**config.mk**
```make
export PLATFORM = ihp-sg13g2
export DESIGN_NAME = kalman_mc
export DESIGN_NICKNAME = d
export VERILOG_FILES = /design/src/rtl/kalman_pkg.sv /design/src/rtl/kalman_sat.sv /design/src/rtl/kalman_mc.sv
export SDC_FILE = /design/constraint.sdc
export NUM_CORES = 1
export LEC_CHECK = 0
export ABC_CLOCK_PERIOD_IN_PS = 3900
export BUFFER_PORTS_ARGS = -buffer_cell sg13g2_buf_2
export CORE_ASPECT_RATIO = 0.75
export CORE_MARGIN = 24
export CORE_UTILIZATION = 55
export DETAILED_ROUTE_END_ITERATION = 8
export PLACE_DENSITY = 0.76
export SYNTH_ARGS = -nofsm -noshare
export SYNTH_HDL_FRONTEND = slang
export SYNTH_SLANG_ARGS = --single-unit
```
**constraint.sdc**
```tcl
create_clock -name clk -period 3.9 [get_ports clk]
set_clock_uncertainty 0.05 [all_clocks]
set_input_delay 0.585 -clock clk [delete_from_list [all_inputs] [get_ports clk]]
set_output_delay 0.585 -clock clk [all_outputs]
set_load 0.01 [all_outputs]
```
**src/rtl/kalman_pkg.sv**
```systemverilog
// kalman_pkg: shared types and constants for the multi-channel Kalman tracker.
// Holds the controller state encoding and the guard-bit rule used by every
// saturating add/sub (operands are widened by SAT_EXTRA bits before clamping).
package kalman_pkg;

  typedef enum logic [1:0] {
    ST_IDLE = 2'd0,
    ST_PRED = 2'd1,
    ST_UPD  = 2'd2,
    ST_OUT  = 2'd3
  } kalman_state_e;

  localparam int SAT_EXTRA = 2;

  // Working width of a saturating add/sub on w-bit operands.
  function automatic int sat_width(input int w);
    return w + SAT_EXTRA;
  endfunction

endpackage

```
**src/rtl/kalman_sat.sv**
```systemverilog
// kalman_sat: combinational saturating add/sub of two W-bit two's-complement
// operands. The result is formed with guard bits, then clamped to the W-bit range.
module kalman_sat
  import kalman_pkg::*;
#(
  parameter int W = 16
) (
  input  logic signed [W-1:0] a,
  input  logic signed [W-1:0] b,
  input  logic                sub,
  output logic signed [W-1:0] y
);

  localparam int SW = sat_width(W);
  localparam logic signed [SW-1:0] MAX_V = {{(SAT_EXTRA + 1){1'b0}}, {(W - 1){1'b1}}};
  localparam logic signed [SW-1:0] MIN_V = {{(SAT_EXTRA + 1){1'b1}}, {(W - 1){1'b0}}};

  logic signed [SW-1:0] a_x_s;
  logic signed [SW-1:0] b_x_s;
  logic signed [SW-1:0] sum_s;

  // Widen, add or subtract, then clamp to the representable range.
  always_comb begin
    a_x_s = {{SAT_EXTRA{a[W-1]}}, a};
    b_x_s = {{SAT_EXTRA{b[W-1]}}, b};
    if (sub) begin
      sum_s = a_x_s - b_x_s;
    end else begin
      sum_s = a_x_s + b_x_s;
    end
    if (sum_s > MAX_V) begin
      y = MAX_V[W-1:0];
    end else if (sum_s < MIN_V) begin
      y = MIN_V[W-1:0];
    end else begin
      y = sum_s[W-1:0];
    end
  end

endmodule

```
**src/rtl/kalman_mc.sv**
```systemverilog
// kalman_mc: NCH-channel angle tracker (predict from gyro rate, correct from
// measured angle) sharing one arithmetic datapath. One transaction runs
// IDLE->PRED->UPD->OUT; clear and bad-channel commands go IDLE->OUT directly.
// Optional feature macro: KALMAN_MC_BIAS_EST_EN enables per-channel gyro bias
// estimation; without it bias reads as zero and out_bias stays zero.
module kalman_mc
  import kalman_pkg::*;
#(
  parameter int W          = 16,
  parameter int NCH        = 3,
  parameter int RATE_SHIFT = 6,
  parameter int K_SHIFT    = 6,
  parameter int B_SHIFT    = 8,
  localparam int CW        = (NCH > 1) ? $clog2(NCH) : 1
) (
  input  logic                clk,
  input  logic                rst_n,
  input  logic                in_valid,
  output logic                in_ready,
  input  logic [CW-1:0]       in_ch,
  input  logic                in_clr,
  input  logic signed [W-1:0] rate,
  input  logic signed [W-1:0] angle_m,
  output logic                out_valid,
  input  logic                out_ready,
  output logic [CW-1:0]       out_ch,
  output logic signed [W-1:0] angle_out,
  output logic signed [W-1:0] out_bias,
  output logic                out_err
);

  kalman_state_e state_r, state_s;

  logic signed [W-1:0] angle_r [NCH];
  logic [CW-1:0]       ch_r;
  logic signed [W-1:0] rate_r;
  logic signed [W-1:0] angm_r;
  logic signed [W-1:0] pred_r;
  logic signed [W-1:0] innov_r;

  logic                accept_s;
  logic                bad_s;
  logic signed [W-1:0] angle_rd_s;
  logic signed [W-1:0] bias_rd_s;
  logic signed [W-1:0] r_eff_s;
  logic signed [W-1:0] rate_step_s;
  logic signed [W-1:0] pred_s;
  logic signed [W-1:0] innov_s;
  logic signed [W-1:0] k_step_s;
  logic signed [W-1:0] angle_new_s;
  logic signed [W-1:0] bias_new_s;

  logic                out_valid_r;
  logic [CW-1:0]       out_ch_r;
  logic signed [W-1:0] angle_out_r;
  logic signed [W-1:0] out_bias_r;
  logic                out_err_r;

  assign accept_s   = in_valid && (state_r == ST_IDLE);
  assign bad_s      = (int'(in_ch) >= NCH);
  assign in_ready   = (state_r == ST_IDLE);
  assign angle_rd_s = angle_r[ch_r];

  // Prediction chain: remove bias from rate, integrate, form innovation.
  kalman_sat #(.W(W)) u_sat_reff  (.a(rate_r),     .b(bias_rd_s),   .sub(1'b1), .y(r_eff_s));
  assign rate_step_s = r_eff_s >>> RATE_SHIFT;
  kalman_sat #(.W(W)) u_sat_pred  (.a(angle_rd_s), .b(rate_step_s), .sub(1'b0), .y(pred_s));
  kalman_sat #(.W(W)) u_sat_innov (.a(angm_r),     .b(pred_s),      .sub(1'b1), .y(innov_s));

  // Correction: apply the fixed gain to the registered innovation.
  assign k_step_s = innov_r >>> K_SHIFT;
  kalman_sat #(.W(W)) u_sat_upd   (.a(pred_r),     .b(k_step_s),    .sub(1'b0), .y(angle_new_s));

`ifdef KALMAN_MC_BIAS_EST_EN
  logic signed [W-1:0] bias_r [NCH];
  logic signed [W-1:0] b_step_s;

  assign bias_rd_s = bias_r[ch_r];
  assign b_step_s  = innov_r >>> B_SHIFT;
  kalman_sat #(.W(W)) u_sat_bias  (.a(bias_rd_s),  .b(b_step_s),    .sub(1'b1), .y(bias_new_s));

  // Per-channel bias storage: cleared by command, nudged against the innovation in UPD.
  always_ff @(posedge clk or negedge rst_n) begin
    if (!rst_n) begin
      for (int i = 0; i < NCH; i++) begin
        bias_r[i] <= '0;
      end
    end else if (accept_s && in_clr && !bad_s) begin
      bias_r[in_ch] <= '0;
    end else if (state_r == ST_UPD) begin
      bias_r[ch_r] <= bias_new_s;
    end
  end
`else
  assign bias_rd_s  = '0;
  assign bias_new_s = '0;
`endif

  // Controller state register.
  always_ff @(posedge clk or negedge rst_n) begin
    if (!rst_n) begin
      state_r <= ST_IDLE;
    end else begin
      state_r <= state_s;
    end
  end

  // Next-state logic; clear and bad-channel commands skip the arithmetic.
  always_comb begin
    state_s = state_r;
    case (state_r)
      ST_IDLE: begin
        if (accept_s) begin
          if (in_clr || bad_s) begin
            state_s = ST_OUT;
          end else begin
            state_s = ST_PRED;
          end
        end else begin
          state_s = ST_IDLE;
        end
      end
      ST_PRED: state_s = ST_UPD;
      ST_UPD:  state_s = ST_OUT;
      ST_OUT: begin
        if (out_ready) begin
          state_s = ST_IDLE;
        end else begin
          state_s = ST_OUT;
        end
      end
      default: state_s = ST_IDLE;
    endcase
  end

  // Capture the request at transfer and the prediction results in PRED.
  always_ff @(posedge clk or negedge rst_n) begin
    if (!rst_n) begin
      ch_r    <= '0;
      rate_r  <= '0;
      angm_r  <= '0;
      pred_r  <= '0;
      innov_r <= '0;
    end else if (accept_s) begin
      ch_r   <= in_ch;
      rate_r <= rate;
      angm_r <= angle_m;
    end else if (state_r == ST_PRED) begin
      pred_r  <= pred_s;
      innov_r <= innov_s;
    end
  end

  // Per-channel angle storage: cleared by command, written with the corrected angle in UPD.
  always_ff @(posedge clk or negedge rst_n) begin
    if (!rst_n) begin
      for (int i = 0; i < NCH; i++) begin
        angle_r[i] <= '0;
      end
    end else if (accept_s && in_clr && !bad_s) begin
      angle_r[in_ch] <= '0;
    end else if (state_r == ST_UPD) begin
      angle_r[ch_r] <= angle_new_s;
    end
  end

  // Result registers: loaded on entry to OUT, held until the consumer accepts.
  always_ff @(posedge clk or negedge rst_n) begin
    if (!rst_n) begin
      out_valid_r <= 1'b0;
      out_ch_r    <= '0;
      angle_out_r <= '0;
      out_bias_r  <= '0;
      out_err_r   <= 1'b0;
    end else begin
      case (state_r)
        ST_IDLE: begin
          if (accept_s && (in_clr || bad_s)) begin
            out_valid_r <= 1'b1;
            out_ch_r    <= in_ch;
            angle_out_r <= '0;
            out_bias_r  <= '0;
            out_err_r   <= bad_s;
          end
        end
        ST_UPD: begin
          out_valid_r <= 1'b1;
          out_ch_r    <= ch_r;
          angle_out_r <= angle_new_s;
          out_bias_r  <= bias_new_s;
          out_err_r   <= 1'b0;
        end
        ST_OUT: begin
          if (out_ready) begin
            out_valid_r <= 1'b0;
          end
        end
        default: begin
          out_valid_r <= 1'b0;
        end
      endcase
    end
  end

  assign out_valid = out_valid_r;
  assign out_ch    = out_ch_r;
  assign angle_out = angle_out_r;
  assign out_bias  = out_bias_r;
  assign out_err   = out_err_r;

endmodule

```
* After elaboration in Yosys (flattened, before gate mapping) *
Index checks and enable logic that the tools add are counted.
W data, S select, Z words.

cells by class
  reductions and logical operators = 14
  bitwise operators = 5
  add/subtract/negate cells = 3
  $lt $le $gt $ge = 13
  muxes and demuxes = 32
  eq/ne operators = 5

operators by type and width
  cell                    number
  $mux W16                13
  $mux W48                2
  $demux W16 S2           2
  $pmux W16 S2            2
  $gt A18 B16 Y1 const B  3
  $lt A18 B16 Y1 const B  3
  $and A48 B48 Y48        1
  $bwmux W48              1
  $not A48 Y48            1
  $add A16 B10 Y17        2
  $bmux W16 S2            1
  $sub A16 B16 Y17        1
  $gt A16 B16 Y1 const B  1
  $lt A16 B16 Y1 const B  1
  $mux W2                 4
  $pmux W2 S4             1
  $ge A3 B3 Y1 const B    2
  $logic_and A1 B1 Y1     6
  $lt A3 B1 Y1 const B    2
  $not A2 Y3              2
  $reduce_and A2 Y1       3
  $eq A2 B2 Y1 const B    2
  $pmux W2 S2             1
  $reduce_bool A2 Y1      2
  11 further kinds        13

storage, ports and cells
  logic and storage cells = 86
  output and inout port bits = 37
  register bits = 152

* Longest topological paths before layout *
Gate-level depths: netlist of run 1.

  depth in word-level cells = 12
  gate-level depth with buffers = 27
  depth with buffers taken out = 18

* Hierarchy *
Synthesis of run 1 repeated with hierarchy kept, for this count alone.

unflattened totals
  cells, all modules = 1794
  area, all modules = 23429.9 sq um

modules (own cells, without submodules)
  module      times used  cells an instance  area an instance (sq um)  seq. area each (sq um)
  kalman_sat  4           314                3256.5                    0.0
  kalman_mc   1           538                10403.7                   6368.5

* Least setup slack after synthesis of run 1 *
Ideal clock, no wire load.

  kind = register to register
  from = reg ch_r[0]
  to = reg innov_r[10]
  buffers on the path = 6
  clock period less this slack = 3.340 ns
  arrival = 3.162 ns
  stages on the path, launching flop included = 25
  library setup time = 0.128 ns
  slack = 0.560 ns
  data required time = 3.722 ns
  cell sequence = dfrbpq_1 -> buf_16 -> nor2b_2 -> buf_8 -> a221oi_1 -> buf_4 -> a221oi_1 -> or2_1 -> nand4_1 -> and4_1 -> buf_4 -> nor3_2 -> a221oi_1 -> a221oi_1 -> nand3b_1 -> nand3_1 -> o21ai_1 -> a221oi_1 -> o21ai_1 -> a21o_2 -> buf_8 -> nand2_2 -> a221oi_1 -> buf_4 -> a22oi_1

between the ends
  cells in the longest elaborated chain, start to end = 12
  elaborated cells on any way between the ends = 14

RTL lines
  element                                          RTL line          text
  from (decl)                                      kalman_mc.sv:35   logic [CW-1:0] ch_r;
  from (signal assigned)                           kalman_mc.sv:145  ch_r <= in_ch;
  $not A2 Y3 (not written as such) (*)             kalman_mc.sv:62   assign angle_rd_s = angle_r[ch_r];
  $bmux W16 S2 (*)                                 kalman_mc.sv:62
  $mux W16 (not written as such) (*) (2 in a row)  kalman_mc.sv:62
  $add A16 B10 Y17 (*)                             kalman_sat.sv:29  sum_s = a_x_s + b_x_s;
  $lt A18 B16 Y1                                   kalman_sat.sv:33  end else if (sum_s < MIN_V) begin
  $mux W16                                         kalman_sat.sv:33
  $mux W16 (*)                                     kalman_sat.sv:31  if (sum_s > MAX_V) begin
  $sub A16 B16 Y17 (*)                             kalman_sat.sv:27  sum_s = a_x_s - b_x_s;
  $lt A18 B16 Y1                                   kalman_sat.sv:33
  $mux W16                                         kalman_sat.sv:33
  $mux W16 (*)                                     kalman_sat.sv:31
  to (signal assigned)                             kalman_mc.sv:150  innov_r <= innov_s;
  to (decl)                                        kalman_mc.sv:39   logic signed [W-1:0] innov_r;

Every way passes the cells marked *; elsewhere a longest branch is shown, timed or not. The select of a mux whose other input is x is not followed.
A chain may end at the register's enable or synchronous reset.

* Worst setup path after layout of run 1 *
  from = reg ch_r[1]
  to = reg innov_r[6]

The elaborated chain is that of the path after synthesis.

==> results of run 1 <==
## area by class of cell
type	count	area, µm²	share of cell area
clock buffer	49	1500	0.0882
clock inverter	4	21.8	0.00128
inverter	42	230	0.0135
multi-input combinational	726	7510	0.440
sequential	124	6080	0.356
tie	16	116	0.00681
timing repair buffer	197	1590	0.0934
## layout by cell type, fill, tap and decap left out, types with 19 or more instances in the layout
master,netlist,final
a21oi_1,48,46
a221oi_1,24,24
a22oi_1,36,36
buf_1,75,127
buf_2,6,65
buf_8,4,34
dfrbpq_1,124,123
inv_1,42,45
mux2_1,58,57
nand2_1,150,150
nand2b_1,19,19
nand3_1,37,37
nor2_1,51,51
nor2b_1,20,20
o21ai_1,114,114
xnor2_1,37,37
## worst max-delay path by stage
stage / from / end / slack [ns] / cells past startpoint
2_1_floorplan: ch_r[0]$_DFFE_PN0P_ / innov_r[10]$_DFFE_PN0P_ / 0.56 / 24
3_3_place_gp: ch_r[1]$_DFFE_PN0P_ / innov_r[10]$_DFFE_PN0P_ / 0.13 / 21
3_5_place_dp: ch_r[1]$_DFFE_PN0P_ / innov_r[6]$_DFFE_PN0P_ / 0.02 / 20
4_1_cts: ch_r[1]$_DFFE_PN0P_ / innov_r[10]$_DFFE_PN0P_ / 0.002 / 20
5_1_grt: ch_r[1]$_DFFE_PN0P_ / innov_r[6]$_DFFE_PN0P_ / -0.05 / 26
6_report: ch_r[1]$_DFFE_PN0P_ / innov_r[6]$_DFFE_PN0P_ / 0.17 / 25
## layer usage
metal | track usage | routed length (µm) | vias up
Metal4 | 0.00193 | 1350 | 4
Metal1 | - | - | 3815
Metal2 | 0.209 | 15000 | 3401
Metal5 | 0 | 58 | -
Metal3 | 0.161 | 14900 | 235
## Yosys cell counts (all sizes together) (19+ instances only)
| cell | number |
|---|---|
| a221oi | 24 |
| a21o | 19 |
| o21ai | 114 |
| nand2b | 19 |
| inv | 42 |
| nand2 | 153 |
| dfrbpq | 124 |
| mux2 | 58 |
| nor2b | 21 |
| xnor2 | 37 |
| buf | 93 |
| nand3 | 37 |
| a21oi | 49 |
| nor2 | 52 |
| a22oi | 36 |
## kinds of logic after synthesis
kind of cell	after synthesis	synth area share
and+or+nand+nor	372	0.217
AOI/OAI and AO/OA	242	0.169
buffers and inverters	135	0.0731
DFF	124	0.416
muxes	58	0.0720
xor gates and xnor gates	54	0.0536
other	1	0.000496
## sequential cells by signal, indices dropped and copies added (netlist names)
signal and count:
angle_out 16, angle_r 48, state_r 2, pred_r 16, out_err 1, rate_r 10
angm_r 16, out_ch 2, out_valid 1, innov_r 10, ch_r 2
## timing repair
action	CTS	global route
pin swaps	1	21
endpoints found under the setup margin	2	10
resized for setup	0	18
setup buffers	2	22
## per-stage QoR
| step | utilization | instance area, µm² | instances |
|---|---|---|---|
| final | 0.666 | 17000 | 1158 |
| after detailed placement | 0.596 | 15300 | 1081 |
| after global placement | 0.596 | 15300 | 1081 |
| after global routing | 0.666 | 17000 | 1158 |
| after floorplan | - | 14700 | 1001 |
| after CTS | 0.656 | 16800 | 1136 |
## critical path, cell delays in order, from the launching register on
cell	delay, ns
dfrbpq_2	0.25
buf_8	0.12
mux2_1	0.19
a221oi_1	0.21
a221oi_1	0.13
buf_2	0.12
or2_1	0.12
nand4_1	0.09
buf_1	0.10
nand3_1	0.08
buf_4	0.11
buf_1	0.10
a221oi_1	0.18
a221oi_1	0.13
a221oi_1	0.25
nand3_1	0.20
nand3_1	0.08
o21ai_1	0.08
buf_2	0.11
a221oi_1	0.23
o21ai_1	0.12
a21o_2	0.17
nand2_2	0.03
a221oi_1	0.10
buf_2	0.15
a22oi_1	0.10
==> flow_summary.json, run 1 <==
{
  "status": "finished, violations left",
  "violations": "max-fanout violations",
  "clk_latency_ns": 0.37,
  "avgSynthCellArea_um2": 14.8,
  "nFillCells": 1258,
  "synthFlopType": "dfrbpq_1",
  "path_class": "flip-flop to flip-flop",
  "fin_nets": 1195,
  "cts_tree": "built",
  "setup_ws_ns": 0.174,
  "grt_pass1_vias": 7579,
  "netlist_top_cells_area": "dfrbpq_1, nand2_1, mux2_1",
  "drc": 0,
  "crit_required_ns": 4.08,
  "post-route-period-util": 0.955,
  "crit_fanout": 8,
  "cp_data_arrival_time_ns": 3.90,
  "cts_root_buf": "buf_8",
  "synthCells": 986,
  "dieArea_mm2": 0.0447,
  "end_kind": "flip-flop",
  "timing.slew.headroom": 0.829,
  "synth.cell_area_mm2": 0.0146,
  "finalSetupViolCount": 0,
  "ys_warn_count": 1,
  "r2r-start": "ch_r[1]$_DFFE_PN0P_",
  "synth-seq-cells": 124,
  "holdPathStages": 2,
  "dr.pass1.iters": 4,
  "grt_usage": 0.0920,
  "worstMarginPinSlew_ns": 0.429,
  "vias": 7455,
  "fp.dieH_um": 189,
  "gr-total-overflow": 0,
  "cts_max_level": 5,
  "die_x_um": 236,
  "r2r-end": "innov_r[6]$_DFFE_PN0P_",
  "via_per_inst": 6.44,
  "maxCapViolCount": 0,
  "cts.sinks": 124,
  "place_ws_ns": 0.0237,
  "fp.coreArea_mm2": 0.0256,
  "hp-start": "angle_r[37]$_DFFE_PN0P_",
  "start_kind": "flip-flop",
  "hold_viol": 0,
  "routed_wl_um": 31200,
  "start_util": 0.571,
  "synth_top_area_frac": 0.416,
  "numCtsBuffers": 49,
  "portBuffers": 53,
  "ios": 76,
  "gp_congestion": 0.494,
  "period_minus_slack_ns": 3.73,
  "drive_gt1_frac": 0.118,
  "synth.distinct_cells": 37,
  "clock.fmax_ghz": 0.268,
  "area_delta_synth_final_pct": 16.6,
  "wl_per_cell_um": 27.0,
  "yosys.area.top_type": "dfrbpq_1",
  "setup_tns_ns": 0,
  "clkTransAtPathRegs_ns": 0.02,
  "drtIter0Drc": 503,
  "cts_buffer_depth": 3,
  "cts_hold_buffers": 0,
  "diodes": 0,
  "grt_max_degree": 17,
  "rrSetupSlack_ns": 0.17,
  "drv_fanout": 1,
  "hold_end": "angle_r[37]$_DFFE_PN0P_",
  "hp-class": "flip-flop to flip-flop",
  "yosysSeqAreaShare": 0.416,
  "rows": 36,
  "postRouteAntennaNets": 0,
  "fin_hold_ws_ns": 0.232,
  "taps": 0,
  "slew_viol_final": 0,
  "hpwl_um": 23700,
  "antenna_found_initial": 0,
  "r2r_cells": 25,
  "grt_pass1_wl_um": 49100
}
Power of run 1 is not shown: default switching activity piles up to over one toggle a cycle in this logic, so the estimate is an artifact.
==> run 2, diff against run 1 <==
--- a/config.mk
+++ b/config.mk
@@ -8,3 +8,3 @@
 export ABC_CLOCK_PERIOD_IN_PS = 3900
-export BUFFER_PORTS_ARGS = -buffer_cell sg13g2_buf_2
+export BUFFER_PORTS_ARGS = -buffer_cell sg13g2_buf_4
 export CORE_ASPECT_RATIO = 0.75
==> constraint.sdc (replaced) <==
create_clock -name clk -period 3.9 [get_ports clk]
set_clock_uncertainty 0.05 [all_clocks]
set_input_delay 0.975 -clock clk [delete_from_list [all_inputs] [get_ports clk]]
set_output_delay 0.975 -clock clk [all_outputs]
set_load 0.01 [all_outputs]
==> flow_summary.json, run 2 (synthesis results as in run 1) <==
{
  "cts_max_level": 5,
  "via_per_inst": 6.51,
  "final_cell_mix": "nand2_1, buf_1, dfrbpq_1, o21ai_1",
  "start_util": 0.571,
  "maxCapViolCount": 0,
  "path_class": "flip-flop to flip-flop",
  "layout_commonest_cell": "nand2_1",
  "r2r-start": "ch_r[1]$_DFFE_PN0P_",
  "start_kind": "flip-flop",
  "drtIter0Drc": 529,
  "finalSetupViolCount": 0,
  "vias": 7579,
  "largest_register_ffs": 48,
  "path_common_cell": "a221oi_1",
  "place_ws_ns": 0.0834,
  "violations": "max-fanout violations",
  "hold_viol": 0,
  "worst-path-stages": 22,
  "area_delta_synth_final_pct": 18.8,
  "dieArea_mm2": 0.0447,
  "rrSetupSlack_ns": 0.15,
  "portBuffers": 53,
  "numCtsBuffers": 49,
  "diodes": 0,
  "r2r_cells": 22,
  "startpoint": "ch_r[1]$_DFFE_PN0P_",
  "fin_util": 0.678,
  "clock.fmax_ghz": 0.267,
  "period_minus_slack_ns": 3.75,
  "setup_ws_ns": 0.149,
  "grt_pass1_wl_um": 48800,
  "slowest_stage": "dfrbpq_2",
  "status": "finished, violations left",
  "rows": 36,
  "design_area_mm2": 0.0174,
  "clk_latency_ns": 0.37,
  "setup.worst_path.end": "innov_r[10]$_DFFE_PN0P_",
  "timing.slew.headroom": 0.787,
  "slowest_delay_ns": 0.24,
  "cts_buffer_depth": 3,
  "end_kind": "flip-flop",
  "fp.dieH_um": 189,
  "gr-total-overflow": 0,
  "fin_nets": 1201,
  "postRouteAntennaNets": 0,
  "dr.pass1.iters": 4,
  "taps": 0,
  "grt_usage": 0.0922,
  "die_x_um": 236,
  "post-route-period-util": 0.962,
  "cts_hold_buffers": 0,
  "drc": 0,
  "placed_cell_area_mm2": 0.0156,
  "cp_data_arrival_time_ns": 3.94,
  "slew_viol_final": 0,
  "metal4_length_um": 1250,
  "antenna_found_initial": 0,
  "drive_gt1_frac": 0.117,
  "wl_metal3_um": 14800,
  "setup_tns_ns": 0,
  "r2r-end": "innov_r[10]$_DFFE_PN0P_",
  "cts_tree": "built",
  "crit_path_cell_trace": "buf_4 -> mux2_1 -> a22oi_1 -> a221oi_1 -> buf_2 -> or2_1 -> nand4_1 -> and4_2 -> o21ai_1 -> nand4_1 -> a221oi_1 -> a21o_1 -> nand3_1 -> o21ai_1 -> a221oi_1 -> buf_2 -> o21ai_1 -> a21o_2 -> nand2_2 -> a221oi_1 -> buf_4 -> a22oi_1",
  "ios": 76,
  "wl_metal2_um": 15500,
  "crit_required_ns": 4.09,
  "cp_top_family": "compound AO/OA/AOI/OAI gates",
  "hpwl_um": 23700,
  "grt_max_degree": 17,
  "cts.sinks": 124,
  "hp-class": "flip-flop to flip-flop",
  "crit_fanout": 8,
  "regMostFlops": "angle_r",
  "cts_root_buf": "buf_8",
  "wl_per_cell_um": 27.2,
  "crit_buf_inv": 4,
  "clkTransAtPathRegs_ns": 0.02,
  "grt_pass1_vias": 7492,
  "fp.coreArea_mm2": 0.0256,
  "worstMarginPinSlew_ns": 0.533,
  "drv_fanout": 1,
  "gp_congestion": 0.471,
  "routed_wl_um": 31600
}
-- run 2: cell types whose count changed in the layout (fill, tap and decap cells not counted), sizes merged --
| cell | before | now |
|---|---|---|
| buf | 246 | 252 |
-- run 2: per-stage QoR --
step | std cells | hold WS [ns]
after floorplan | 1001 | 0.210
after global placement | 1081 | 0.222
after detailed placement | 1081 | 0.226
after CTS | 1134 | 0.233
after global routing | 1164 | 0.241
final | 1164 | 0.232
-- run 2: worst min path at each step --
stage                                  startpoint                      end  slack (ns)  cells past startpoint
after floorplan           angle_r[42]$_DFFE_PN0P_  angle_r[42]$_DFFE_PN0P_        0.21                      2
after global placement    angle_r[40]$_DFFE_PN0P_  angle_r[40]$_DFFE_PN0P_        0.22                      2
after detailed placement  angle_r[40]$_DFFE_PN0P_  angle_r[40]$_DFFE_PN0P_        0.23                      2
after CTS                 angle_r[40]$_DFFE_PN0P_  angle_r[40]$_DFFE_PN0P_        0.23                      2
after global routing      angle_r[29]$_DFFE_PN0P_  angle_r[29]$_DFFE_PN0P_        0.24                      2
final                     angle_r[32]$_DFFE_PN0P_  angle_r[32]$_DFFE_PN0P_        0.23                      2
-- run 2: timing repair --
item	CTS	global route
setup buffers	0	30
gates resized for setup	0	11
setup endpoints to repair	0	10
-- run 2: cell type report --
| type | count | area [µm²] |
|---|---|---|
| sequential | 124 | 6080 |
| inverter | 42 | 229 |
| fill | 1219 | 8240 |
| tie | 16 | 116 |
| multi-input combinational | 726 | 7500 |
| clock inverter | 4 | 21.8 |
| clock buffer | 49 | 1500 |
| timing repair buffer | 203 | 1920 |
-- run 2: worst min-delay path, delay by kind of cell, from the launching register on --
kind / cells / cell delay (ns)
AO/OA/AOI/OAI: 1 / 0.04
flip-flops: 1 / 0.17
AND/OR/NAND/NOR: 1 / 0.04
-- run 2: routing by layer --
layer / up-vias / part of all wire / GRT usage
Metal5: - / 0.0015 / 0
Metal4: 7 / 0.039 / 0.00125
Metal3: 255 / 0.47 / 0.160
Metal2: 3499 / 0.49 / 0.212
Metal1: 3818 / - / -
Power of run 2 is left out for the same reason.
==> run 3, diff against run 2 <==
Settings changed: MAX_ROUTING_LAYER set to Metal4.
==> flow_summary.json, run 3 (synthesis results as in run 1) <==
{
  "status": "finished, violations left",
  "violations": "max-fanout violations",
  "postRouteAntennaNets": 0,
  "cts_tree": "built",
  "clk_latency_ns": 0.37,
  "cp_data_arrival_time_ns": 3.94,
  "fin_hold_ws_ns": 0.231,
  "vias": 7567,
  "gp_congestion": 0.584,
  "grt_pass1_wl_um": 48900,
  "taps": 0,
  "dieArea_mm2": 0.0447,
  "rows": 36,
  "path_class": "flip-flop to flip-flop",
  "start_kind": "flip-flop",
  "layout_commonest_cell": "nand2_1",
  "hpwl_um": 23700,
  "dr.pass1.iters": 5,
  "regMostFlops": "angle_r",
  "wl_per_cell_um": 27.1,
  "drtIter0Drc": 553,
  "fp.dieH_um": 189,
  "finalSetupViolCount": 0,
  "crit_fanout": 8,
  "numCtsBuffers": 49,
  "path_common_cell": "a221oi_1",
  "crit_required_ns": 4.08,
  "cts_root_buf": "buf_8",
  "setup_tns_ns": 0,
  "worstMarginPinSlew_ns": 0.520,
  "grt_usage": 0.127,
  "largest_register_ffs": 48,
  "routed_wl_um": 31500,
  "slowest_stage": "a221oi_1",
  "portBuffers": 53,
  "fin_nets": 1200,
  "clock.fmax_ghz": 0.267,
  "crit_path_cell_trace": "nor2b_2 -> buf_2 -> a22oi_1 -> a221oi_1 -> buf_2 -> and4_1 -> a221oi_1 -> buf_2 -> buf_1 -> a221oi_1 -> nand4_1 -> a221oi_1 -> a21o_1 -> nand3_1 -> o21ai_1 -> a221oi_1 -> buf_2 -> o21ai_1 -> a21o_2 -> nand2_2 -> a221oi_1 -> buf_4 -> a22oi_1",
  "antenna_found_initial": 0,
  "clkTransAtPathRegs_ns": 0.02,
  "grt_pass1_vias": 7552,
  "cts.sinks": 124,
  "diodes": 0,
  "final_cell_mix": "nand2_1, buf_1, dfrbpq_1, o21ai_1, mux2_1",
  "die_x_um": 236,
  "hold_viol": 0,
  "slowest_delay_ns": 0.25,
  "fin_util": 0.678,
  "drc": 0,
  "period_minus_slack_ns": 3.75,
  "post-route-period-util": 0.962,
  "cts_max_level": 5,
  "end_kind": "flip-flop",
  "hp-class": "flip-flop to flip-flop",
  "fp.coreArea_mm2": 0.0256,
  "timing.slew.headroom": 0.793,
  "area_delta_synth_final_pct": 18.8,
  "via_per_inst": 6.51,
  "slew_viol_final": 0,
  "start_util": 0.571,
  "grt_max_degree": 17,
  "drive_gt1_frac": 0.115,
  "maxCapViolCount": 0,
  "drv_fanout": 1,
  "gr-total-overflow": 0,
  "cts_buffer_depth": 3,
  "ios": 76
}
==> run 3: cell count changes in the layout (fill, tap and decap cells not counted) <==
cell   change
buf_8      +1
buf_1      +1
buf_4      -1
buf_2      -2
==> run 3: critical path: cells and delay by family, from the launching register on <==
kind,cells,cell delay (ns)
compound gates,12,1.92
buf+inv,6,0.79
flops,1,0.21
simple gates,5,0.65
==> run 3: layout make-up <==
class                           instances  area [µm²]
Inverter                               42         229
Clock buffer                           49        1500
Fill cell                            1219        8240
Timing Repair Buffer                  202        1920
Tie cell                               16         116
Sequential cell                       124        6080
Clock inverter                          4        21.8
Multi-Input combinational cell        726        7500
==> run 3: layer usage <==
layer,GRT usage,wire length (µm),up-vias
Metal3,0.160,14900,257
Metal4,0.000772,1340,0
Metal2,0.212,15300,3485
Metal5,-,0,-
Metal1,-,-,3825
==> run 3: per-stage QoR <==
stage	instances	instance area [µm²]	setup slack (ns)
6_report	1163	17400	0.148
5_1_grt	1163	17400	-0.107
4_1_cts	1134	17100	0.0221
3_5_place_dp	1081	15600	0.0834
3_3_place_gp	1081	15600	0.0817
2_1_floorplan	1001	14700	0.560
==> run 3: worst paths after layout <==
check	from	endpoint	slack, ns	cells after the start
max	ch_r[0]$_DFFE_PN0P_	innov_r[9]$_DFFE_PN0P_	0.15	23
min	angle_r[32]$_DFFE_PN0P_	angle_r[32]$_DFFE_PN0P_	0.23	2
max reg2reg	ch_r[0]$_DFFE_PN0P_	innov_r[9]$_DFFE_PN0P_	0.15	23
min reg2reg	angle_r[32]$_DFFE_PN0P_	angle_r[32]$_DFFE_PN0P_	0.23	2
max in group asynchronous	rst_n	angle_r[33]$_DFFE_PN0P_	2.20	4
min in group asynchronous	rst_n	angm_r[7]$_DFFE_PN0P_	0.79	1
==> run 3: repair_timing <==
action / 4_1_cts / 5_1_grt
endpoints found under the setup margin: 0 / 10
gates resized for setup: 0 / 11
hold buffers: 0 / 0
setup buffers: 0 / 29
Power of run 3 is left out for the same reason.
